This run uses the ASAP7 PDK with modified .lib files. The gates' delay, capacitance and power values were changed, so the results differ from those of the original ASAP7. The other PDK files (.lef, .gds, wire RC) are unchanged.

File: config.mk
export PLATFORM = asap7
export DESIGN_NAME = iterative_divider_flat
export DESIGN_NICKNAME = d
export VERILOG_FILES = /design/src/rtl/iterative_divider_if.sv /design/src/rtl/iterative_divider.sv /design/src/flat_wrapper.sv
export SDC_FILE = /design/constraint.sdc
export NUM_CORES = 1
export LEC_CHECK = 0
export BUFFER_PORTS_ARGS = -buffer_cell BUFx2_ASAP7_75t_R
export CORE_MARGIN = 1
export CORE_UTILIZATION = 56
export CORNER = TC
export DETAILED_ROUTE_END_ITERATION = 8
export GPL_ROUTABILITY_DRIVEN = 0
export GPL_TIMING_DRIVEN = 0
export PLACE_DENSITY_LB_ADDON = 0.3
export SLEW_MARGIN = 25
export SYNTH_ARGS = -nofsm -noshare
export SYNTH_HDL_FRONTEND = slang
export SYNTH_SLANG_ARGS = --single-unit
export TC_NLDM_LIB_FILES = /design/modified/asap7sc7p5t_AO_RVT_TT_nldm_211120.lib /design/modified/asap7sc7p5t_INVBUF_RVT_TT_nldm_220122.lib /design/modified/asap7sc7p5t_OA_RVT_TT_nldm_211120.lib /design/modified/asap7sc7p5t_SIMPLE_RVT_TT_nldm_211120.lib /design/modified/asap7sc7p5t_SEQ_RVT_TT_nldm_220123.lib
File: constraint.sdc
# times in ps, capacitances in fF
create_clock -name clk -period 660 [get_ports clk]
set_input_delay 33 -clock clk [delete_from_list [all_inputs] [get_ports clk]]
set_output_delay 33 -clock clk [all_outputs]
set_load 2 [all_outputs]
File: src/rtl/iterative_divider_if.sv
// rtl/iterative_divider_if.sv - request/response bundle between the execute stage and the divider
interface iterative_divider_if #(
    parameter int WIDTH = 32
);
    logic             start;
    logic [1:0]       op;
    logic [WIDTH-1:0] dividend;
    logic [WIDTH-1:0] divisor;
    logic             flush;
    logic             busy;
    logic             done;
    logic [WIDTH-1:0] result;

    modport master (
        output start, op, dividend, divisor, flush,
        input  busy, done, result
    );

    modport slave (
        input  start, op, dividend, divisor, flush,
        output busy, done, result
    );
endinterface

File: src/rtl/iterative_divider.sv
// rtl/iterative_divider.sv - restoring shift-subtract DIV/DIVU/REM/REMU unit, one quotient bit per cycle
module iterative_divider #(
    parameter int WIDTH = 32,
    parameter int CNT_W = $clog2(WIDTH) + 1
) (
    input  logic               clk,
    input  logic               rst_n,
    iterative_divider_if.slave div
);

    localparam logic [WIDTH-1:0] MIN_VAL  = {1'b1, {(WIDTH-1){1'b0}}};
    localparam logic [CNT_W-1:0] LAST_CNT = CNT_W'(WIDTH - 1);

    typedef enum logic [1:0] {
        S_IDLE,
        S_CALC,
        S_FIX,
        S_DONE
    } state_t;

    state_t state, state_nxt;

    logic [CNT_W-1:0] cnt;
    logic [WIDTH-1:0] quo_q;
    logic [WIDTH-1:0] rem_q;
    logic [WIDTH-1:0] dvs_q;
    logic [WIDTH-1:0] result_q;
    logic [1:0]       op_q;
    logic             q_neg;
    logic             r_neg;
    logic             special_q;
    logic             div_zero_q;

    logic             accept;
    logic             load_result;

    // Request decode, evaluated on the raw operands in the accepting cycle
    logic             is_signed;
    logic             dvd_neg;
    logic             dvs_neg;
    logic [WIDTH-1:0] dvd_abs;
    logic [WIDTH-1:0] dvs_abs;
    logic             div_zero_in;
    logic             ovf_in;
    logic             special_in;

    always_comb begin
        is_signed   = ~div.op[0];
        dvd_neg     = is_signed & div.dividend[WIDTH-1];
        dvs_neg     = is_signed & div.divisor[WIDTH-1];
        dvd_abs     = dvd_neg ? (~div.dividend + 1'b1) : div.dividend;
        dvs_abs     = dvs_neg ? (~div.divisor + 1'b1) : div.divisor;
        div_zero_in = (div.divisor == '0);
        ovf_in      = is_signed && (div.dividend == MIN_VAL) && (div.divisor == '1);
        special_in  = div_zero_in | ovf_in;
    end

    // The partial remainder keeps one extra bit so divisors with the MSB set never overflow
    logic [WIDTH:0]   r_shift;
    logic [WIDTH-1:0] r_sub;
    logic             take;

    always_comb begin
        r_shift = {rem_q, quo_q[WIDTH-1]};
        take    = (r_shift >= {1'b0, dvs_q});
        r_sub   = r_shift[WIDTH-1:0] - dvs_q;
    end

    logic [WIDTH-1:0] mag;
    logic             mag_neg;
    logic [WIDTH-1:0] fix_val;

    always_comb begin
        mag     = op_q[1] ? rem_q : quo_q;
        mag_neg = op_q[1] ? r_neg : q_neg;
        fix_val = mag_neg ? (~mag + 1'b1) : mag;
        if (special_q) begin
            if (div_zero_q) begin
                fix_val = op_q[1] ? quo_q : '1;
            end else begin
                fix_val = op_q[1] ? '0 : MIN_VAL;
            end
        end
    end

    always_ff @(posedge clk or negedge rst_n) begin
        if (!rst_n) begin
            state <= S_IDLE;
        end else begin
            state <= state_nxt;
        end
    end

    always_comb begin
        state_nxt   = state;
        accept      = 1'b0;
        load_result = 1'b0;
        div.busy    = 1'b0;
        div.done    = 1'b0;
        unique case (state)
            S_IDLE: begin
                if (div.start && !div.flush) begin
                    accept    = 1'b1;
                    state_nxt = special_in ? S_FIX : S_CALC;
                end
            end
            S_CALC: begin
                div.busy = 1'b1;
                if (div.flush) begin
                    state_nxt = S_IDLE;
                end else if (cnt == LAST_CNT) begin
                    state_nxt = S_FIX;
                end
            end
            S_FIX: begin
                div.busy = 1'b1;
                if (div.flush) begin
                    state_nxt = S_IDLE;
                end else begin
                    load_result = 1'b1;
                    state_nxt   = S_DONE;
                end
            end
            S_DONE: begin
                div.done = 1'b1;
                if (div.start && !div.flush) begin
                    accept    = 1'b1;
                    state_nxt = special_in ? S_FIX : S_CALC;
                end else begin
                    state_nxt = S_IDLE;
                end
            end
            default: state_nxt = S_IDLE;
        endcase
    end

    // On the special path quo_q holds the raw dividend, which REM by zero returns unchanged
    always_ff @(posedge clk or negedge rst_n) begin
        if (!rst_n) begin
            cnt        <= '0;
            quo_q      <= '0;
            rem_q      <= '0;
            dvs_q      <= '0;
            op_q       <= '0;
            q_neg      <= 1'b0;
            r_neg      <= 1'b0;
            special_q  <= 1'b0;
            div_zero_q <= 1'b0;
            result_q   <= '0;
        end else begin
            if (accept) begin
                cnt        <= '0;
                quo_q      <= special_in ? div.dividend : dvd_abs;
                rem_q      <= '0;
                dvs_q      <= dvs_abs;
                op_q       <= div.op;
                q_neg      <= dvd_neg ^ dvs_neg;
                r_neg      <= dvd_neg;
                special_q  <= special_in;
                div_zero_q <= div_zero_in;
            end else if (state == S_CALC) begin
                cnt   <= cnt + CNT_W'(1);
                quo_q <= {quo_q[WIDTH-2:0], take};
                rem_q <= take ? r_sub : r_shift[WIDTH-1:0];
            end
            if (load_result) begin
                result_q <= fix_val;
            end
        end
    end

    assign div.result = result_q;

endmodule
File: src/flat_wrapper.sv
// flat-port wrapper written by rule: the top's interface ports become plain ports
module iterative_divider_flat 
#(
    parameter int WIDTH = 32,
    parameter int CNT_W = $clog2(WIDTH) + 1
)
  (clk, rst_n, div_start, div_op, div_dividend, div_divisor, div_flush, div_busy, div_done, div_result);
  iterative_divider_if #(.WIDTH(WIDTH)) div_i ();
  input  logic clk;
  input  logic rst_n;
  input wire logic [$bits(div_i.start)-1:0] div_start;
  input wire logic [$bits(div_i.op)-1:0] div_op;
  input wire logic [$bits(div_i.dividend)-1:0] div_dividend;
  input wire logic [$bits(div_i.divisor)-1:0] div_divisor;
  input wire logic [$bits(div_i.flush)-1:0] div_flush;
  output wire logic [$bits(div_i.busy)-1:0] div_busy;
  output wire logic [$bits(div_i.done)-1:0] div_done;
  output wire logic [$bits(div_i.result)-1:0] div_result;
  assign div_i.start = div_start;
  assign div_i.op = div_op;
  assign div_i.dividend = div_dividend;
  assign div_i.divisor = div_divisor;
  assign div_i.flush = div_flush;
  assign div_busy = div_i.busy;
  assign div_done = div_i.done;
  assign div_result = div_i.result;
  iterative_divider #(.WIDTH(WIDTH), .CNT_W(CNT_W)) u_core (.clk(clk), .rst_n(rst_n), .div(div_i));
endmodule
File: asap7_excerpts/config.mk
# Excerpt of asap7/config.mk
# The design's config.mk overrides what is set with ?=.
export DONT_USE_CELLS          = *x1p*_ASAP7* *xp*_ASAP7*
export DONT_USE_CELLS          += SDF* ICG*
export IO_PLACER_H             ?= M4
export IO_PLACER_V             ?= M5
export PLACE_DENSITY ?= 0.60
export MIN_ROUTING_LAYER       ?= M2
export MIN_CLK_ROUTING_LAYER   ?= M4
export MAX_ROUTING_LAYER       ?= M7
File: asap7_excerpts/tech.lef
# Excerpt of asap7/lef/asap7_tech_1x_201209.lef
LAYER M1
  TYPE ROUTING ;
  DIRECTION VERTICAL ;
  PITCH 0.036 ;
  WIDTH 0.018 ;
END M1
LAYER M2
  TYPE ROUTING ;
  DIRECTION HORIZONTAL ;
  WIDTH 0.018 ;
  PITCH 0.045 0.036 ;
END M2
LAYER M3
  TYPE ROUTING ;
  DIRECTION VERTICAL ;
  PITCH 0.036 ;
  WIDTH 0.018 ;
END M3
LAYER M4
  TYPE ROUTING ;
  DIRECTION HORIZONTAL ;
  PITCH 0.048 ;
  WIDTH 0.024 ;
END M4
LAYER M5
  TYPE ROUTING ;
  DIRECTION VERTICAL ;
  PITCH 0.048 ;
  WIDTH 0.024 ;
END M5
LAYER M6
  TYPE ROUTING ;
  DIRECTION HORIZONTAL ;
  PITCH 0.064 ;
  WIDTH 0.032 ;
END M6
LAYER M7
  TYPE ROUTING ;
  DIRECTION VERTICAL ;
  PITCH 0.064 ;
  WIDTH 0.032 ;
  TYPE ROUTING ;
  DIRECTION VERTICAL ;
END M7
# Excerpt of asap7/lef/asap7sc7p5t_28_R_1x_220121a.lef
SITE asap7sc7p5t
  CLASS CORE ;
  SIZE 0.054 BY 0.270 ;
END asap7sc7p5t
File: asap7_excerpts/setRC.tcl
# Excerpt of asap7/setRC.tcl
# Resistance in kohm and capacitance in fF, per um of wire. Final timing uses extracted values instead.
set_layer_rc -layer M2 -resistance 4.62311E-02 -capacitance 1.84542E-01
set_layer_rc -layer M3 -resistance 3.63251E-02 -capacitance 1.53955E-01
set_layer_rc -layer M4 -resistance 2.03083E-02 -capacitance 1.89434E-01
set_layer_rc -layer M5 -resistance 1.93005E-02 -capacitance 1.71593E-01
set_layer_rc -layer M6 -resistance 1.18619E-02 -capacitance 1.76146E-01
set_layer_rc -layer M7 -resistance 1.25311E-02 -capacitance 1.47030E-01
set_wire_rc -signal -resistance 3.23151E-02 -capacitance 1.73323E-01
set_wire_rc -clock -resistance 5.13971E-02 -capacitance 1.44549E-01
File: asap7_excerpts/modified/cells.lib
/* modified .lib: these are not the original PDK's values */
/* An excerpt, not the whole library; the values are the modified ones that the flow read. Cells:
   for some kinds of gate, the type with the most instances after synthesis (run 1). Some cells of
   the worst setup path after synthesis (run 1) are included. Some of that path's arcs have their
   delay table, with only the index points near the path's slews and loads. Of an arc's conditions,
   only those that set its delay on the path are kept. Further tables are examples, with their first
   few index points only. All files have the units and conditions of the first. Other cells,
   attributes and tables are omitted. */
/* /design/modified/asap7sc7p5t_AO_RVT_TT_nldm_211120.lib (modified) */
library (asap7sc7p5t_AO_RVT_TT_nldm_211120) {
  delay_model : table_lookup;
  capacitive_load_unit (1,ff);
  leakage_power_unit : "1pW";
  time_unit : "1ps";
  voltage_unit : "1V";
  nom_voltage : 0.7;
  lu_table_template (delay_template_7x7_x1) {
    variable_1 : input_net_transition;
    variable_2 : total_output_net_capacitance;
  }
  power_lut_template (power_template_7x7_x1) {
    variable_1 : input_transition_time;
    variable_2 : total_output_net_capacitance;
  }
  cell (AO21x1_ASAP7_75t_R) {
    area : 0.08748;
    leakage_power () {
      value : 81.2931;
    }
    pin (Y) {
      direction : output;
      function : "(A1 * A2) + (B)";
      internal_power () {
        related_pin : "B";
        when : "(!A1 * !A2)";
        rise_power (power_template_7x7_x1) {
          index_1 ("5, 10, 20");
          index_2 ("0.72, 1.44, 2.88");
          values ( \
            "0.0656968, 0.0683319, 0.0704893", \
            "0.0629928, 0.065479, 0.0677157", \
            "0.0603434, 0.0624388, 0.0652613" \
          );
        }
      }
    }
    pin (A1) {
      direction : input;
      capacitance : 0.589387;
    }
    pin (A2) {
      direction : input;
      capacitance : 0.604221;
    }
    pin (B) {
      direction : input;
      capacitance : 0.604981;
    }
  }
  cell (AO21x2_ASAP7_75t_R) {
    area : 0.10206;
    pin (Y) {
      direction : output;
      function : "(A1 * A2) + (B)";
      timing () {
        related_pin : "A2";
        timing_sense : positive_unate;
        timing_type : combinational;
        cell_fall (delay_template_7x7_x1) {
          index_1 ("20, 40, 80");
          index_2 ("1.44, 2.88");
          values ( \
            "53.2049, 59.7772", \
            "64.5071, 71.0562", \
            "80.9362, 87.9495" \
          );
        }
      }
    }
    pin (A1) {
      direction : input;
      capacitance : 0.589719;
    }
    pin (A2) {
      direction : input;
      capacitance : 0.606108;
    }
    pin (B) {
      direction : input;
      capacitance : 0.606793;
    }
  }
}
/* /design/modified/asap7sc7p5t_INVBUF_RVT_TT_nldm_220122.lib (modified) */
library (asap7sc7p5t_INVBUF_RVT_TT_nldm_211120) {
  lu_table_template (delay_template_7x7_x1) {
    variable_1 : input_net_transition;
    variable_2 : total_output_net_capacitance;
  }
  cell (BUFx2_ASAP7_75t_R) {
    area : 0.0729;
    leakage_power () {
      value : 126.876;
    }
    pin (Y) {
      direction : output;
      function : "A";
      timing () {
        related_pin : "A";
        timing_sense : positive_unate;
        timing_type : combinational;
        cell_rise (delay_template_7x7_x1) {
          index_1 ("5, 10");
          index_2 ("1.44, 2.88");
          values ( \
            "17.6533, 21.1095", \
            "19.5063, 22.89" \
          );
        }
      }
    }
    pin (A) {
      direction : input;
      capacitance : 0.464823;
    }
  }
  cell (INVx1_ASAP7_75t_R) {
    area : 0.04374;
    leakage_power () {
      value : 51.1588;
    }
    pin (Y) {
      direction : output;
      function : "!A";
      timing () {
        related_pin : "A";
        timing_sense : negative_unate;
        timing_type : combinational;
        cell_fall (delay_template_7x7_x1) {
          index_1 ("20, 40, 80");
          index_2 ("0.72, 1.44");
          values ( \
            "14.856, 19.6602", \
            "19.5054, 26.1992", \
            "25.5155, 34.8653" \
          );
        }
      }
    }
    pin (A) {
      direction : input;
      capacitance : 0.551736;
    }
  }
}
/* /design/modified/asap7sc7p5t_OA_RVT_TT_nldm_211120.lib (modified) */
library (asap7sc7p5t_OA_RVT_TT_nldm_211120) {
  lu_table_template (delay_template_7x7_x1) {
    variable_1 : input_net_transition;
    variable_2 : total_output_net_capacitance;
  }
  cell (OA211x2_ASAP7_75t_R) {
    area : 0.11664;
    pin (Y) {
      direction : output;
      function : "(A1 * B * C) + (A2 * B * C)";
      timing () {
        related_pin : "C";
        timing_sense : positive_unate;
        timing_type : combinational;
        when : "(A1 * A2 * B)";
        cell_fall (delay_template_7x7_x1) {
          index_1 ("40, 80");
          index_2 ("1.44, 2.88");
          values ( \
            "77.6474, 83.9937", \
            "99.9824, 106.432" \
          );
        }
      }
    }
    pin (A1) {
      direction : input;
      capacitance : 0.429521;
    }
    pin (A2) {
      direction : input;
      capacitance : 0.454879;
    }
    pin (B) {
      direction : input;
      capacitance : 0.346555;
    }
    pin (C) {
      direction : input;
      capacitance : 0.35592;
    }
  }
  cell (OA21x2_ASAP7_75t_R) {
    area : 0.10206;
    leakage_power () {
      value : 181.378;
    }
    pin (Y) {
      direction : output;
      function : "(A1 * B) + (A2 * B)";
    }
    pin (A1) {
      direction : input;
      capacitance : 0.488122;
    }
    pin (A2) {
      direction : input;
      capacitance : 0.514704;
    }
    pin (B) {
      direction : input;
      capacitance : 0.503936;
    }
  }
}
/* /design/modified/asap7sc7p5t_SIMPLE_RVT_TT_nldm_211120.lib (modified) */
library (asap7sc7p5t_SIMPLE_RVT_TT_nldm_211120) {
  lu_table_template (delay_template_7x7_x1) {
    variable_1 : input_net_transition;
    variable_2 : total_output_net_capacitance;
  }
  power_lut_template (power_template_7x7_x1) {
    variable_1 : input_transition_time;
    variable_2 : total_output_net_capacitance;
  }
  cell (AND2x2_ASAP7_75t_R) {
    area : 0.08748;
    leakage_power () {
      value : 170.756;
    }
    pin (Y) {
      direction : output;
      function : "(A * B)";
    }
    pin (A) {
      direction : input;
      capacitance : 0.478493;
    }
    pin (B) {
      direction : input;
      capacitance : 0.521059;
    }
  }
  cell (AND3x1_ASAP7_75t_R) {
    area : 0.08748;
    pin (Y) {
      direction : output;
      function : "(A * B * C)";
      timing () {
        related_pin : "A";
        timing_sense : positive_unate;
        timing_type : combinational;
        cell_fall (delay_template_7x7_x1) {
          index_1 ("20, 40");
          index_2 ("0.72, 1.44");
          values ( \
            "32.0275, 36.5498", \
            "39.7775, 44.5058" \
          );
        }
      }
    }
    pin (A) {
      direction : input;
      capacitance : 0.583857;
    }
    pin (B) {
      direction : input;
      capacitance : 0.547485;
    }
    pin (C) {
      direction : input;
      capacitance : 0.546767;
    }
  }
  cell (MAJx2_ASAP7_75t_R) {
    area : 0.13122;
    leakage_power () {
      value : 234.003;
    }
    pin (Y) {
      direction : output;
      function : "(A * B) + (A * C) + (B * C)";
      timing () {
        related_pin : "A";
        timing_sense : positive_unate;
        timing_type : combinational;
        cell_rise (delay_template_7x7_x1) {
          index_1 ("5, 10, 20");
          index_2 ("1.44, 2.88, 5.76");
          values ( \
            "26.6039, 31.3247, 39.3402", \
            "28.4149, 33.1263, 41.1414", \
            "32.386, 37.079, 45.0932" \
          );
        }
      }
    }
    pin (A) {
      direction : input;
      capacitance : 0.639451;
    }
    pin (B) {
      direction : input;
      capacitance : 1.20665;
    }
    pin (C) {
      direction : input;
      capacitance : 1.02614;
    }
  }
  cell (NAND2x1_ASAP7_75t_R) {
    area : 0.08748;
    leakage_power () {
      value : 58.3907;
    }
    pin (Y) {
      direction : output;
      function : "(!A) + (!B)";
      timing () {
        related_pin : "A";
        timing_sense : negative_unate;
        timing_type : combinational;
        cell_rise (delay_template_7x7_x1) {
          index_1 ("5, 10");
          index_2 ("0.72, 1.44");
          values ( \
            "20.2353, 26.0155", \
            "23.5804, 29.5503" \
          );
        }
      }
    }
    pin (A) {
      direction : input;
      capacitance : 0.841656;
    }
    pin (B) {
      direction : input;
      capacitance : 0.841781;
    }
  }
  cell (NOR2x1_ASAP7_75t_R) {
    area : 0.08748;
    leakage_power () {
      value : 106.682;
    }
    pin (Y) {
      direction : output;
      function : "(!A * !B)";
      timing () {
        related_pin : "A";
        timing_sense : negative_unate;
        timing_type : combinational;
        cell_rise (delay_template_7x7_x1) {
          index_1 ("5, 10, 20");
          index_2 ("0.72, 1.44, 2.88");
          values ( \
            "9.8759, 12.8614, 18.7428", \
            "11.4759, 14.4849, 20.3969", \
            "14.0162, 17.3645, 23.3082" \
          );
        }
      }
    }
    pin (A) {
      direction : input;
      capacitance : 0.781061;
    }
    pin (B) {
      direction : input;
      capacitance : 0.7934;
    }
  }
  cell (OR3x1_ASAP7_75t_R) {
    area : 0.08748;
    leakage_power () {
      value : 73.102;
    }
    pin (Y) {
      direction : output;
      function : "(A) + (B) + (C)";
      timing () {
        related_pin : "A";
        timing_sense : positive_unate;
        timing_type : combinational;
        cell_rise (delay_template_7x7_x1) {
          index_1 ("5, 10, 20");
          index_2 ("0.72, 1.44");
          values ( \
            "15.8326, 19.4743", \
            "17.8267, 21.4615", \
            "21.2479, 24.8916" \
          );
        }
      }
    }
    pin (A) {
      direction : input;
      capacitance : 0.455462;
    }
    pin (B) {
      direction : input;
      capacitance : 0.425858;
    }
    pin (C) {
      direction : input;
      capacitance : 0.426078;
    }
  }
  cell (TIEHIx1_ASAP7_75t_R) {
    area : 0.04374;
    leakage_power () {
      value : 1.12235;
    }
    pin (H) {
      direction : output;
      function : "1";
    }
  }
  cell (XNOR2x2_ASAP7_75t_R) {
    area : 0.16038;
    leakage_power () {
      value : 281.479;
    }
    pin (Y) {
      direction : output;
      function : "(A * B) + (!A * !B)";
      timing () {
        related_pin : "A";
        timing_sense : positive_unate;
        timing_type : combinational;
        when : "B";
        cell_rise (delay_template_7x7_x1) {
          index_1 ("5, 10");
          index_2 ("1.44, 2.88");
          values ( \
            "30.1645, 35.2553", \
            "31.755, 36.845" \
          );
        }
      }
      internal_power () {
        related_pin : "B";
        when : "!A";
        rise_power (power_template_7x7_x1) {
          index_1 ("5, 10, 20");
          index_2 ("1.44, 2.88, 5.76");
          values ( \
            "0.274227, 0.278616, 0.282929", \
            "0.27201, 0.276217, 0.280372", \
            "0.268745, 0.272952, 0.277344" \
          );
        }
      }
    }
    pin (A) {
      direction : input;
      capacitance : 1.03101;
    }
    pin (B) {
      direction : input;
      capacitance : 0.996769;
    }
  }
}
/* /design/modified/asap7sc7p5t_SEQ_RVT_TT_nldm_220123.lib (modified) */
library (asap7sc7p5t_SEQ_RVT_TT_nldm_220123) {
  lu_table_template (delay_template_7x7) {
    variable_1 : input_net_transition;
    variable_2 : total_output_net_capacitance;
  }
  power_lut_template (passive_power_template_7x1) {
    variable_1 : input_transition_time;
  }
  cell (DFFASRHQNx1_ASAP7_75t_R) {
    area : 0.37908;
    leakage_power () {
      value : 222.187;
    }
    pin (QN) {
      direction : output;
      function : "IQN";
      timing () {
        related_pin : "CLK";
        timing_sense : non_unate;
        timing_type : rising_edge;
        cell_rise (delay_template_7x7) {
          index_1 ("5, 10");
          index_2 ("2.88, 5.76");
          values ( \
            "79.302, 96.5126", \
            "81.4111, 98.6228" \
          );
        }
      }
    }
    pin (CLK) {
      direction : input;
      capacitance : 0.509189;
      internal_power () {
        when : "(!D * !RESETN * !SETN * !QN)";
        rise_power (passive_power_template_7x1) {
          index_1 ("5, 10");
          values ( \
            "0.250993, 0.248262" \
          );
        }
      }
    }
    pin (D) {
      direction : input;
      capacitance : 0.617847;
    }
    pin (RESETN) {
      direction : input;
      capacitance : 0.813769;
    }
    pin (SETN) {
      direction : input;
      capacitance : 1.1874;
    }
    ff (IQN,IQNN) {
      clear : "!SETN";
      clocked_on : "CLK";
      next_state : "!D";
      preset : "!RESETN";
    }
  }
}
Results with the modified .lib:
=== Word level (Yosys, flattened, before mapping) ===
Cells that the tools add are included.

* Bits in registers: 142
* Input port bits: 70
* Output and inout port bits: 34
* Logic and storage cells: 73

* Add/subtract/negate cells: 5
* Magnitude comparators: 1
* Equal/unequal tests: 8
* Muxes and demuxes: 30
* Bitwise logic cells: 8
* Reductions and logical operators: 10

{| class="wikitable"
|+ Operator list
! operator !! number
|-
| two-way mux 32 bit || 14
|-
| adder 32 x 1 -> 32 bit (second input constant) || 3
|-
| NOT 32 bit || 3
|-
| == test 32 bit (second input constant) || 2
|-
| greater-or-equal comparator 33 x 32 -> 1 bit || 1
|-
| zero test 32 bit || 1
|-
| subtractor 32 bit || 1
|-
| two-way mux 2 bit || 6
|-
| two-way mux 6 bit || 2
|-
| case mux 2 bit (4 select lines) || 1
|-
| two-way mux 1 bit || 7
|-
| adder 6 x 1 -> 6 bit (second input constant) || 1
|-
| == test 6 x 5 -> 1 bit (second input constant) || 1
|-
| == test 2 bit (second input constant) || 2
|-
| OR reduction 2 bit || 2
|-
| logical AND 1 bit || 3
|-
| inequality test 3 x 2 -> 1 bit (second input constant) || 1
|-
| bitwise AND 1 bit || 2
|-
| == test 2 x 1 -> 1 bit (second input constant) || 1
|-
| zero test 2 bit || 1
|-
| inequality test 2 x 1 -> 1 bit (second input constant) || 1
|-
| AND reduction 2 bit || 1
|-
| nonzero test 2 bit || 1
|-
| zero test 1 bit || 1
|-
| other kinds (3) || 3
|}

=== Longest topological paths before layout ===
Gate-level depths: netlist (run 1).

* Depth in word-level cells: 7
* Gate-level depth with buffers: 13
* Mapped depth without buffers: 12

=== Worst setup path after synthesis (run 1) ===
OpenSTA, ideal clock, no wires.

* Kind: flip-flop to flip-flop
* Start: register u_core.rem_q[5]
* End: register u_core.rem_q[28]
* Library setup time: 9.8 ps
* Arrival: 687.8 ps
* Data required time: 650.2 ps
* Slack: -37.6 ps
* Stages on the path, launching flop included: 11
* Path buffers: 0
* Period minus slack after synthesis: 697.6 ps
* Cells stage by stage: DFFASRHQNx1 INVx1 AO22x2 AO222x2 AO21x2 AND3x1 AO211x2 AO21x2 OA211x2 AO32x1 AO21x2

* Longest elaborated chain between the ends: 4
* Elaborated cells between the ends (all ways): 5
* Classes of those cells: 1 x add/sub; 1 x order compare; 3 x mux

{| class="wikitable"
|+ RTL lines
! element !! line !! source
|-
| from (decl) || iterative_divider.sv:25 || <nowiki>logic [WIDTH-1:0] rem_q;</nowiki>
|-
| from (signal assigned) || iterative_divider.sv:164 || <nowiki>rem_q <= take ? r_sub : r_shift[WIDTH-1:0];</nowiki>
|-
| subtractor 32 bit / greater-or-equal comparator 33 x 32 -> 1 bit (equally long branches) || iterative_divider.sv:66, iterative_divider.sv:65 ||
|-
| two-way mux 32 bit (*) || iterative_divider.sv:164 ||
|-
| two-way mux 32 bit (*) || iterative_divider.sv:161 || <nowiki>end else if (state == S_CALC) begin</nowiki>
|-
| two-way mux 32 bit (*) || iterative_divider.sv:151 || <nowiki>if (accept) begin</nowiki>
|}

Every way passes the cells marked *; elsewhere a longest branch is shown, timed or not. The select of a mux whose other input is x is not followed.
A chain may end at the register's enable or synchronous reset.

=== Worst setup path in the final report (run 1) ===
* Start: register u_core.rem_q[8]
* End: register u_core.rem_q[28]

Same word-level chain as after synthesis.

=== The excerpt's cells in the synthesized netlist (run 1) ===
{| class="wikitable"
|+ Instances and area
! library cell !! number !! total area (µm²)
|-
| AO21x1 || 166 || 14.522
|-
| DFFASRHQNx1 || 141 || 53.450
|-
| OA21x2 || 109 || 11.125
|-
| NAND2x1 || 101 || 8.835
|-
| XNOR2x2 || 98 || 15.717
|-
| INVx1 || 98 || 4.287
|-
| AND2x2 || 91 || 7.961
|-
| BUFx2 || 81 || 5.905
|-
| OA211x2 || 48 || 5.599
|-
| AND3x1 || 48 || 4.199
|-
| OR3x1 || 45 || 3.937
|-
| NOR2x1 || 17 || 1.487
|-
| MAJx2 || 15 || 1.968
|-
| AO21x2 || 4 || 0.408
|-
| TIEHIx1 || 1 || 0.044
|-
| types not in the excerpt (37) || 305 || 39.308
|-
| all cells || 1368 || 178.751
|}

=== Cell delays on the worst setup path before layout (run 1) ===
OpenSTA, ideal clock, no wires.

* Kind: flip-flop to flip-flop
* Launch clock arrival: 0.0 ps

{| class="wikitable"
|+ Arc by arc
! library cell !! arc !! edge in and out !! input slew (ps) !! fanout !! output load (fF) !! cell delay (ps)
|-
| DFFASRHQNx1 || CLK to QN || rise to rise || 0.0 || 5 || 4.04 || 84.1
|-
| INVx1 || A to Y || rise to fall || 59.7 || 3 || 1.43 || 30.4
|-
| AO22x2 || B2 to Y || fall to fall || 33.9 || 3 || 1.48 || 64.9
|-
| AO222x2 || A2 to Y || fall to fall || 23.3 || 1 || 0.61 || 85.9
|-
| AO21x2 || B to Y || fall to fall || 24.2 || 4 || 2.17 || 60.8
|-
| AND3x1 || A to Y || fall to fall || 29.3 || 1 || 0.87 || 36.6
|-
| AO211x2 || B to Y || fall to fall || 16.4 || 4 || 3.23 || 58.3
|-
| AO21x2 || A1 to Y || fall to fall || 32.0 || 9 || 5.01 || 76.8
|-
| OA211x2 || C to Y || fall to fall || 44.3 || 1 || 0.49 || 75.8
|-
| AO32x1 || A3 to Y || fall to fall || 19.5 || 1 || 0.61 || 63.1
|-
| AO21x2 || A2 to Y || fall to fall || 22.8 || 1 || 0.61 || 51.0
|}

* Arrival: 687.8 ps
* Data required time: 650.2 ps
* Slack: -37.6 ps

Results with the modified .lib:
==> results of run 1 <==
state kept, by name (all words and copies together), names as in the netlist:
register and cells:
u_core.q_neg 1, u_core.quo_q 32, u_core.dvs_q 32, u_core.div_zero_q 1, u_core.op_q 1, u_core.state 2
u_core.cnt 6, u_core.special_q 1, u_core.rem_q 32, u_core.div.result 32, u_core.r_neg 1
cell usage in the layout (no fill, tap or decap), types with 4 or more instances in the layout:
cell type and instances:
BUFx10 16, OR5x1 10, AO21x2 8, OR2x2 33
BUFx3 86, INVx2 13, TIEHIx1 141, INVx1 89
OAI22x1 5, AO221x1 20, XOR2x2 47, INVx3 4
NOR2x1 17, BUFx6f 16, AO32x1 33, NAND3x2 9
OA211x2 48, AND4x1 25, XNOR2x2 98, MAJx2 15
BUFx16f 5, OR3x1 45, BUFx2 184, AO21x1 162
AOI211x1 8, XNOR2x1 6, DFFASRHQNx1 141, OA21x2 109
AND2x4 13, AND5x1 5, AND2x2 79, AOI21x1 31
NAND2x1 99, OR4x1 11, AND3x1 47, OAI21x1 15
BUFx12f 6, AO22x1 4
stage by stage:
stage | area [sq um] | hold WS, ps | worst slack [ps] | utilization (%)
detailed placement | 199 | 30.4 | -106 | 63.5
floorplan | 186 | 7.18 | -25.7 | -
CTS | 214 | 3.31 | -23.0 | 68.4
global route | 216 | 2.79 | -43.0 | 69.0
global placement | 198 | 54.5 | -98.9 | 63.2
finish | 216 | 5.19 | -39.4 | 69.0
per-layer routing:
layer / share of wire [%] / GRT usage (%) / vias up
M3: 50 / 29.9 / 1317
M1: - / - / 5384
M4: 15 / 3.77 / 142
M2: 31 / 32.5 / 8178
M7: 0 / 0 / -
M6: 0 / 0 / 0
M5: 3.6 / 3.72 / 0
layout make-up:
| class | instances | area share [%] |
|---|---|---|
| Buffer | 88 | 3.30 |
| Timing Repair Buffer | 205 | 8.57 |
| Clock buffer | 21 | 1.94 |
| Clock inverter | 11 | 0.797 |
| Inverter | 105 | 2.30 |
| Tap cell | 130 | 1.76 |
| Tie cell | 141 | 2.86 |
| Sequential cell | 141 | 24.8 |
| Multi-Input combinational cell | 1031 | 53.7 |
kinds of logic after synthesis:
kind of cell               Yosys count
AOI/OAI and AO/OA                  456
buffers and inverters              195
other                                1
adders and majority gates           16
xor gates and xnor gates           151
DFF                                141
and+or+nand+nor                    408
final timing paths:
path,cells after the start,to,from
setup / recovery,10,u_core.rem_q[28]$_DFFE_PN0P_,u_core.rem_q[8]$_DFFE_PN0P_
hold / removal,2,u_core.quo_q[0]$_DFFE_PN0P_,div_dividend[0]
setup reg to reg,10,u_core.rem_q[28]$_DFFE_PN0P_,u_core.rem_q[8]$_DFFE_PN0P_
hold reg to reg,1,u_core.cnt[3]$_DFFE_PN0P_,u_core.cnt[3]$_DFFE_PN0P_
max in group asynchronous,7,u_core.div.result[0]$_DFFE_PN0P_,rst_n
min in group asynchronous,4,u_core.dvs_q[1]$_DFFE_PN0P_,rst_n
power by group:
| part | switching (mW) | internal (mW) | leakage [nW] |
|---|---|---|---|
| registers | 0.0577 | 0.283 | 19.0 |
| logic | 0.430 | 0.327 | 145 |
| clock network | 0.117 | 0.0979 | 7.17 |
| total | 0.605 | 0.708 | 171 |
critical path, cell delays in order, from the launching register on:
cell         delay, ps
DFFASRHQNx1         86
INVx4               26
OA211x2             68
AO21x1              55
AO221x1             75
AO21x1              61
AO211x2             60
AO21x2              67
OA211x2             70
AO32x1              66
AO21x2              56
what timing repair did:
action / 4_1_cts / 5_1_grt
endpoints found under the setup margin: 46 / 44
setup buffers: 77 / 13
endpoints found under the hold margin: 72 / 0
hold buffers: 8 / 0
gates resized for setup: 35 / 21
pin swaps: 60 / 37
cloned: 2 / 0
==> parameters.txt, run 1 <==
Parameter                              Value

Outcome
  Status    finished with violations
  Violations in the final reports    setup timing

Logic synthesis
  Synthesized instance count    1368
  Per-instance average area after synthesis    ~0.13 sq um
  Synth area leader    DFFASRHQNx1
  Sequential share of the synthesized area    around 30%
  Post-synthesis sequential element count    ~140
  Most instantiated cells after synthesis    AO21x1 (166), DFFASRHQNx1 (141), OA21x2 (109)
  Compound-Gate Fraction of Synth Area    27.3%
  Fraction of synthesized cell area in xor and xnor cells    13.6%
  Adder and majority gate portion of the synthesized area    between 1 and 1.5%
  Ranking of synthesized cells by area    DFFASRHQNx1 (30%), XNOR2x2 (8.8%), AO21x1 (8.1%)
  Synthesis warning total    1
  Share of the synthesized area in the top cell type    roughly 30%
  Unique cell type count in the Yosys netlist    between 50 and 60
  Main combinational cell family by area after synthesis    compound AO/OA/AOI/OAI gates
  Cell area after synthesis    179 sq um
  Simple logic cell fraction of the synthesized area    21.4%
  Post-synth top flop    DFFASRHQNx1
  Async S/R FF share, synth    100%
  Library cell with the highest instance count after synthesis    AO21x1

Clocking
  Number of buffers added by the clock tree synthesis step    17
  H-tree depth    4
  # clock sinks    between 100 and 150
  Clock root buffer master    BUFx4
  TritonCTS clock tree    built
  Clock network latency to the later pin of the worst-skew pair    between 80 and 90 ps
  Clock transition at the registers of the reported paths    around 19 ps
  Number of buffers between clock root and the deepest sink    2

Global routing
  First-pass GRT wire length    7050 microns
  Overall global routing resource usage    14.3%
  Maximum number of pins on one net before global-route repair    41
  Via count of the first global-routing pass    13.5k
  Grt ovf    0

STA
  Maximum operating frequency    1.43 GHz
  Setup violation total in the final timing report    39
  Setup repair after global routing missed its margin    yes
  Total Negative Setup Slacks    -942 ps
  Actual slew at the worst max-slew pin    170 ps
  Post-Route Skew    5.99 ps
  Worst Setup Slack, final    -39.4 ps
  Rel. slew slack    46.8%
  Shortest period the worst path allows    roughly 700 ps
  Final number of hold-violating endpoints    0
  Max-slew violation count    0
  Period utilization    106%

Routing
  M3 wirelength from detailed routing    2350 microns
  DRT antenna net count    0
  Per-cell routed wire length    ~2.5 microns
  Sum of routed wire segments on M2    1460 microns
  Remaining DRCs    0
  Initial drt markers    395
  Detailed-route wire length    between 4000 and 5000 microns
  Pre-antenna DRT Iters    4
  M4 WL    slightly below 700 microns
  Via density per instance    8.02
  Count of vias placed by the detailed router    around 15k

Placed design
  Placed Instances    1743
  Half-perimeter wire length of the detailed placement result    about 3500 microns
  Number of buffers added on ports    roughly 100

Setup path
  Data arrival, critical path    around 780 ps
  Startpoint type of the worst setup path    register
  Worst Path Class, Setup    reg -> reg
  Critical-path maximum fanout    5
  Kind of capture point of the worst setup path    register
  Critical path data required time    736 ps
  Setup slack, reg-to-reg    -39 ps

Floorplanning
  Top-level I/O count    104
  Number of rows in the core area    between 60 and 70
  Core area    around 310 sq um
  Die span in x    just under 20 microns
  Overall die area    395 sq um
  Initial standard-cell utilization of the core    a little under three fifths
  Vertical die dimension    roughly 20 microns

Finish
  Share of layout cells above drive strength 1    a little under half
  Area added between synthesis and finish    20.8%
  Fill cell instance count of the final layout    approximately 1.6k
  Sequential cell area    ~53 sq um
  Final net count    1801
  N_diodes    0
  Number of standard cells in the layout, taps in and fillers out    ~1.9k
  Total area of multi-input combinational cells    116 sq um

Power
  Cell Pwr Density    between 6000 and 7000 nW/um^2
  IR Drop Worst-Case VDD    between 2 and 3 mV
  Post-layout total power    around 1.3 mW
  Leakage power summed over all cells    roughly 170 nW

Flow run
  Max-cap viol count    0

Hold path
  Hold WC Path Type    in -> reg
Power figures use the tool's default switching activity.
==> run 2, diff against run 1 <==
--- a/config.mk
+++ b/config.mk
@@ -7,8 +7,9 @@
 export LEC_CHECK = 0
 export BUFFER_PORTS_ARGS = -buffer_cell BUFx2_ASAP7_75t_R
 export CORE_MARGIN = 1
-export CORE_UTILIZATION = 56
+export CORE_UTILIZATION = 57
 export CORNER = TC
+export CTS_BUF_LIST = BUFx8_ASAP7_75t_R
 export DETAILED_ROUTE_END_ITERATION = 8
 export GPL_ROUTABILITY_DRIVEN = 0
 export GPL_TIMING_DRIVEN = 0
Results with the modified .lib:
==> run 2 against run 1 <==
Compared with the run above: the run still ends with setup timing unresolved; sequential share of layout area is 0.055 points higher; utilization is 0.48 points higher; count of clock-buffer cells in the layout shrank 4; via count fell by 0.18%; critical path depth up 2; setup slack improved by 11 ps; power down 3.8%; register-to-register slack better by 11 ps; sequential cell count stayed put; worst hold slack improved by 6.2 ps; critical path type unchanged; critical endpoint unchanged.
==> parameters.txt, run 2 (synthesized netlist as in run 1, its figures left out) <==
Parameter                              Value

STA
  Maximum operating frequency    1.45 GHz (was 1.43 GHz)
  Final number of hold-violating endpoints    0 (unchanged)
  Rel. slew slack    60.9% (was 46.8%)
  Total Negative Setup Slacks    -331 ps (was -942 ps)
  Max-slew violation count    0 (unchanged)
  Worst Setup Slack, final    -28.8 ps (was -39.4 ps)
  Setup violation total in the final timing report    26 (was 39)
  Post-Route Skew    5.40 ps (was 5.99 ps)
  Actual slew at the worst max-slew pin    125 ps (was 170 ps)
  Shortest period the worst path allows    689 ps (was 699 ps)
  Hold Slack    11.4 ps (was 5.19 ps)
  Setup repair after global routing missed its margin    yes (unchanged)
  Period utilization    104% (was 106%)

Floorplanning
  Overall die area    388 sq um (was 395 sq um)
  Vertical die dimension    19.7 microns (was 19.9 microns)
  Die span in x    19.7 microns (was 19.9 microns)
  Top-level I/O count    104 (unchanged)
  Number of rows in the core area    65 (unchanged)
  Core area    310 sq um (was 313 sq um)
  Initial standard-cell utilization of the core    57.7% (was 57.2%)

Global routing
  First-pass GRT wire length    7060 microns (was 7050 microns)
  Maximum number of pins on one net before global-route repair    57 (was 41)
  Via count of the first global-routing pass    13.4k (was 13.5k)
  Overall global routing resource usage    14.4% (was 14.3%)
  Grt ovf    0 (unchanged)

Setup path
  Critical Path Sink    u_core.rem_q[28]$_DFFE_PN0P_ (unchanged)
  Worst flop-to-flop path endpoint    u_core.rem_q[28]$_DFFE_PN0P_ (unchanged)
  Critical-path maximum fanout    4 (was 5)
  Startpoint type of the worst setup path    register (unchanged)
  Kind of capture point of the worst setup path    register (unchanged)
  Depth of the most critical reg-to-reg path    12 (was 10)
  Critical path data required time    718 ps (was 736 ps)
  Worst reg2reg path startpoint    u_core.rem_q[5]$_DFFE_PN0P_ (was u_core.rem_q[8]$_DFFE_PN0P_)
  Setup slack, reg-to-reg    -29 ps (was -39 ps)
  Data arrival, critical path    747 ps (was 775 ps)
  CP Launch Point    u_core.rem_q[5]$_DFFE_PN0P_ (was u_core.rem_q[8]$_DFFE_PN0P_)
  Worst Path Class, Setup    reg -> reg (unchanged)

Finish
  N_diodes    0 (unchanged)
  Number of standard cells in the layout, taps in and fillers out    1892 (was 1873)
  Share of layout cells above drive strength 1    47.4% (was 47.1%)
  Area added between synthesis and finish    20.5% (was 20.8%)
  Final net count    1820 (was 1801)
  Commonest cells after routing, fill and taps aside    BUFx2 (184), AO21x1 (164), DFFASRHQNx1 (141), TIEHIx1 (141), BUFx3 (112) (was BUFx2 (184), AO21x1 (162), DFFASRHQNx1 (141), TIEHIx1 (141), OA21x2 (109))
  Final design area excluding fillers    215 sq um (was 216 sq um)
  Fill cell instance count of the final layout    1593 (was 1585)
  Most common library cell in the layout ignoring fill and taps    BUFx2 (unchanged)
  Fraction of the core area covered by cells at the end of the flow    69.5% (was 69.0%)

Routing
  Via density per instance    7.92 (was 8.02)
  Remaining DRCs    0 (unchanged)
  Initial drt markers    415 (was 395)
  Pre-antenna DRT Iters    4 (unchanged)
  Detailed-route wire length    4650 microns (was 4670 microns)
  DRT antenna net count    0 (unchanged)
  Count of vias placed by the detailed router    15.0k (about the same)
  Per-cell routed wire length    2.46 microns (was 2.49 microns)

Placed design
  Number of buffers added on ports    102 (unchanged)
  Half-perimeter wire length of the detailed placement result    3540 microns (was 3520 microns)
  Placed Instances    1742 (was 1743)
  Post-placement cell area    198 sq um (was 199 sq um)

Clocking
  Number of buffers between clock root and the deepest sink    2 (unchanged)
  # clock sinks    141 (unchanged)
  H-tree depth    4 (unchanged)
  TritonCTS clock tree    built (unchanged)
  Clock root buffer master    BUFx8 (was BUFx4)
  Clock network latency to the later pin of the worst-skew pair    67 ps (was 86 ps)
  Clock transition at the registers of the reported paths    19 ps (about the same)
  Number of buffers added by the clock tree synthesis step    17 (unchanged)

Power
  Leakage power summed over all cells    170 nW (was 171 nW)
  IR Drop Worst-Case VDD    2.30 mV (was 2.60 mV)
  Cell Pwr Density    5870 nW/um^2 (was 6080 nW/um^2)

Hold path
  Hold WC Path Type    in -> reg (unchanged)
  Hold Crit Start    div_op[0] (was div_dividend[0])

Flow run
  Max-cap viol count    0 (unchanged)

Outcome
  Status    finished with violations (unchanged)
  Violations in the final reports    setup timing (unchanged)
run 2: final cells by class:
cell class	count	area [sq um]	share of cell area (%)
inverter	105	4.97	2.31
tie	141	6.17	2.86
clock inverter	15	1.37	0.636
clock buffer	17	2.97	1.38
sequential	141	53.5	24.8
multi-input combinational	1031	116	53.8
timing repair buffer	223	19.4	9.02
buffer	89	7.39	3.43
tap	130	3.79	1.76
run 2: through the flow:
step                      setup WS [ps]  power [mW]
after floorplan                   -25.7       0.870
after global placement             -100       0.969
after detailed placement           -103       0.979
after CTS                         -13.4        1.21
after global routing              -39.0        1.30
final                             -28.8        1.26
run 2: per-layer routing:
layer,wire length (microns),global-route usage (%),vias up
M5,134,2.96,3
M4,675,4.26,147
M2,1450,31.9,8159
M6,1,0,0
M7,0,0,-
M3,2390,30.9,1261
M1,-,-,5424
run 2: worst min path at each step:
stage,to,slack (ps),cells past startpoint
after floorplan,u_core.cnt[0]$_DFFE_PN0P_,7,0
after global placement,u_core.state[0]$_DFFE_PN0P_,54,2
after detailed placement,u_core.div.result[14]$_DFFE_PN0P_,31,1
after CTS,u_core.div.result[18]$_DFFE_PN0P_,4,4
after global routing,u_core.q_neg$_DFFE_PN0P_,10,4
final,u_core.q_neg$_DFFE_PN0P_,11,4
run 2: what timing repair did:
action                                  4_1_cts  5_1_grt
endpoints found under the setup margin       57       53
hold buffers                                  6        1
gates cloned                                  0        1
gates resized for setup                      21       21
hold endpoints to repair                     43        1
pin swaps                                    37       38
setup buffers                                75       34
run 2: report_power, final:
part	leakage, nW	internal (mW)	total (mW)	switching [mW]
clock network	5.04	0.0671	0.174	0.107
registers	19.0	0.283	0.340	0.0573
logic	146	0.324	0.750	0.425
total	170	0.674	1.26	0.589
run 2: critical path, cell delays in order (launching register included):
cell         delay, ps
DFFASRHQNx1         84
BUFx3               27
XNOR2x2             53
AND2x4              40
AO221x1             69
AND2x2              51
AND3x1              35
AO211x2             54
AO21x2              64
BUFx3               27
OA211x2             54
AO32x1              64
AO21x2              55
==> run 3, diff against run 2 <==
--- a/config.mk
+++ b/config.mk
@@ -6,10 +6,10 @@
 export NUM_CORES = 1
 export LEC_CHECK = 0
 export BUFFER_PORTS_ARGS = -buffer_cell BUFx2_ASAP7_75t_R
+export CORE_ASPECT_RATIO = 1.5
 export CORE_MARGIN = 1
-export CORE_UTILIZATION = 57
+export CORE_UTILIZATION = 56
 export CORNER = TC
-export CTS_BUF_LIST = BUFx8_ASAP7_75t_R
 export DETAILED_ROUTE_END_ITERATION = 8
 export GPL_ROUTABILITY_DRIVEN = 0
 export GPL_TIMING_DRIVEN = 0
Results with the modified .lib:
==> run 3 against run 2 <==
Compared with the run above: the run still ends with setup timing unresolved; routed wire length about the same; setup slack got worse by 3.2 ps; power increased by 8.1%; clock power increased by 48%; fmax decreased by 0.46%; worst hold slack got worse by 6.8 ps; die area increased by 2.0%; combinational power increased by 3%; first-iteration DRC count decreased by 35%; highest routed layer unchanged; count of clock-buffer cells in the layout increased by 8; sequential cell count unchanged; cell area increased by 2.0%.
==> parameters.txt, run 3 (synthesized netlist as in run 1, its figures left out) <==
Parameter                              Value

Outcome
  Status    finished with violations (unchanged)
  Violations in the final reports    setup timing (unchanged)

Finish
  Commonest cells after routing, fill and taps aside    BUFx2 (177), AO21x1 (164), DFFASRHQNx1 (141), TIEHIx1 (141), BUFx3 (130) (was BUFx2 (184), AO21x1 (164), DFFASRHQNx1 (141), TIEHIx1 (141), BUFx3 (112))
  Area added between synthesis and finish    22.9% (was 20.5%)
  Final net count    1828 (was 1820)
  Fraction of the core area covered by cells at the end of the flow    70.0% (was 69.5%)
  Fill cell instance count of the final layout    1635 (was 1593)
  Share of layout cells above drive strength 1    48.1% (was 47.4%)
  N_diodes    0 (unchanged)
  Most common library cell in the layout ignoring fill and taps    BUFx2 (unchanged)

Power
  Cell Pwr Density    6220 nW/um^2 (was 5870 nW/um^2)
  Leakage power summed over all cells    176 nW (was 170 nW)
  IR Drop Worst-Case VDD    2.87 mV (was 2.30 mV)

Clocking
  Clock root buffer master    BUFx8 (unchanged)
  Clock transition at the registers of the reported paths    13 ps (was 19 ps)
  TritonCTS clock tree    built (unchanged)
  Number of buffers added by the clock tree synthesis step    17 (unchanged)
  Clock network latency to the later pin of the worst-skew pair    79 ps (was 67 ps)
  H-tree depth    4 (unchanged)
  # clock sinks    141 (unchanged)
  Number of buffers between clock root and the deepest sink    2 (unchanged)

STA
  Setup violation total in the final timing report    32 (was 26)
  Actual slew at the worst max-slew pin    180 ps (was 125 ps)
  Maximum operating frequency    1.45 GHz (about the same)
  Final number of hold-violating endpoints    0 (unchanged)
  Shortest period the worst path allows    692 ps (was 689 ps)
  Worst Setup Slack, final    -32.0 ps (was -28.8 ps)
  Period utilization    105% (was 104%)
  Max-slew violation count    0 (unchanged)
  Post-Route Skew    6.08 ps (was 5.40 ps)
  Rel. slew slack    43.8% (was 60.9%)
  Setup repair after global routing missed its margin    yes (unchanged)

Routing
  DRT antenna net count    0 (unchanged)
  Remaining DRCs    0 (unchanged)
  Count of vias placed by the detailed router    14.6k (was 15.0k)
  Per-cell routed wire length    2.41 microns (was 2.46 microns)
  Via density per instance    7.57 (was 7.92)
  Detailed-route wire length    4650 microns (about the same)
  Pre-antenna DRT Iters    4 (unchanged)
  Initial drt markers    269 (was 415)

Floorplanning
  Overall die area    396 sq um (was 388 sq um)
  Die span in x    16.6 microns (was 19.7 microns)
  Vertical die dimension    23.9 microns (was 19.7 microns)
  Top-level I/O count    104 (unchanged)
  Core area    314 sq um (was 310 sq um)
  Initial standard-cell utilization of the core    57.0% (was 57.7%)
  Number of rows in the core area    80 (was 65)

Global routing
  Grt ovf    0 (unchanged)
  First-pass GRT wire length    6960 microns (was 7060 microns)
  Overall global routing resource usage    14.0% (was 14.4%)
  Maximum number of pins on one net before global-route repair    55 (was 57)
  Via count of the first global-routing pass    13.5k (was 13.4k)

Setup path
  Critical path data required time    704 ps (was 718 ps)
  Startpoint type of the worst setup path    register (unchanged)
  Worst Path Class, Setup    reg -> reg (unchanged)
  CP max stage delay    74 ps (was 84 ps)
  Kind of capture point of the worst setup path    register (unchanged)
  Slowest cell on the critical path    AO221x1 (was DFFASRHQNx1)
  Cell Chain, Critical Path    BUFx3 -> INVx5 -> OA211x2 -> AO21x1 -> AO221x1 -> AO21x1 -> AO211x2 -> AO21x2 -> BUFx6f -> BUFx12f -> BUFx12f -> NAND3x2 -> AO32x1 (was BUFx3 -> XNOR2x2 -> AND2x4 -> AO221x1 -> AND2x2 -> AND3x1 -> AO211x2 -> AO21x2 -> BUFx3 -> OA211x2 -> AO32x1 -> AO21x2)
  Data arrival, critical path    736 ps (was 747 ps)
  Critical-path maximum fanout    8 (was 4)

Placed design
  Number of buffers added on ports    102 (unchanged)
  Half-perimeter wire length of the detailed placement result    3590 microns (was 3540 microns)
  Post-place setup slack    -115 ps (was -103 ps)

Flow run
  Max-cap viol count    0 (unchanged)

Hold path
  Hold WC Path Type    in -> async (was in -> reg)
run 3: layout make-up:
class	count	area, sq um	area share [%]
buffer	88	7.10	3.23
clock buffer	25	6.42	2.92
tie	141	6.17	2.81
timing repair buffer	232	20.2	9.20
inverter	105	5.02	2.28
multi-input combinational	1031	116	52.9
tap	160	4.67	2.12
clock inverter	7	0.510	0.232
sequential	141	53.5	24.3
run 3: worst max-delay path: cells and delay by family (launching register included):
kind            cells  cell delay [ps]
simple gates        1               32
buf+inv             5              115
compound gates      7              434
flops               1               71
run 3: power by group:
part / total, mW / internal [mW] / switching [mW]
registers: 0.340 / 0.284 / 0.0553
clock network: 0.258 / 0.143 / 0.114
logic: 0.769 / 0.331 / 0.438
total: 1.37 / 0.759 / 0.607
run 3: worst paths after layout:
kind	cells after the start	endpoint	slack [ps]	start
hold reg to reg	1	u_core.q_neg$_DFFE_PN0P_	76	u_core.q_neg$_DFFE_PN0P_
max in group asynchronous	6	u_core.quo_q[10]$_DFFE_PN0P_	561	rst_n
hold / removal	5	u_core.rem_q[26]$_DFFE_PN0P_	5	rst_n
setup reg to reg	13	u_core.rem_q[13]$_DFFE_PN0P_	-32	u_core.rem_q[8]$_DFFE_PN0P_
min in group clk	4	u_core.q_neg$_DFFE_PN0P_	5	div_op[0]
setup / recovery	13	u_core.rem_q[13]$_DFFE_PN0P_	-32	u_core.rem_q[8]$_DFFE_PN0P_
run 3: timing repair:
action | CTS | global route
setup buffers | 93 | 28
endpoints found under the hold margin | 62 | 0
hold buffers | 7 | 0
pin swaps | 60 | 59
endpoints found under the setup margin | 58 | 47
gates resized for setup | 38 | 21
run 3: per-stage QoR:
step / TNS [ps] / total power, mW / hold slack [ps] / cells / instance area (sq um)
3_5_place_dp: -5159 / 0.977 / 29.9 / 1772 / 199
5_1_grt: -915 / 1.41 / 2.54 / 1930 / 220
3_3_place_gp: -4717 / 0.967 / 54.7 / 1770 / 199
4_1_cts: -124 / 1.31 / 1.76 / 1903 / 216
6_report: -570 / 1.37 / 4.59 / 1930 / 220
2_1_floorplan: -396 / 0.870 / 7.18 / 1508 / 186
run 3: routing by layer:
metal	vias to the layer above	routed length, microns	global-route usage, %
M7	-	0	0
M6	0	7	0
M5	6	190	4.49
M4	160	509	2.43
M3	1050	2630	33.8
M2	7961	1310	26.4
M1	5438	-	-
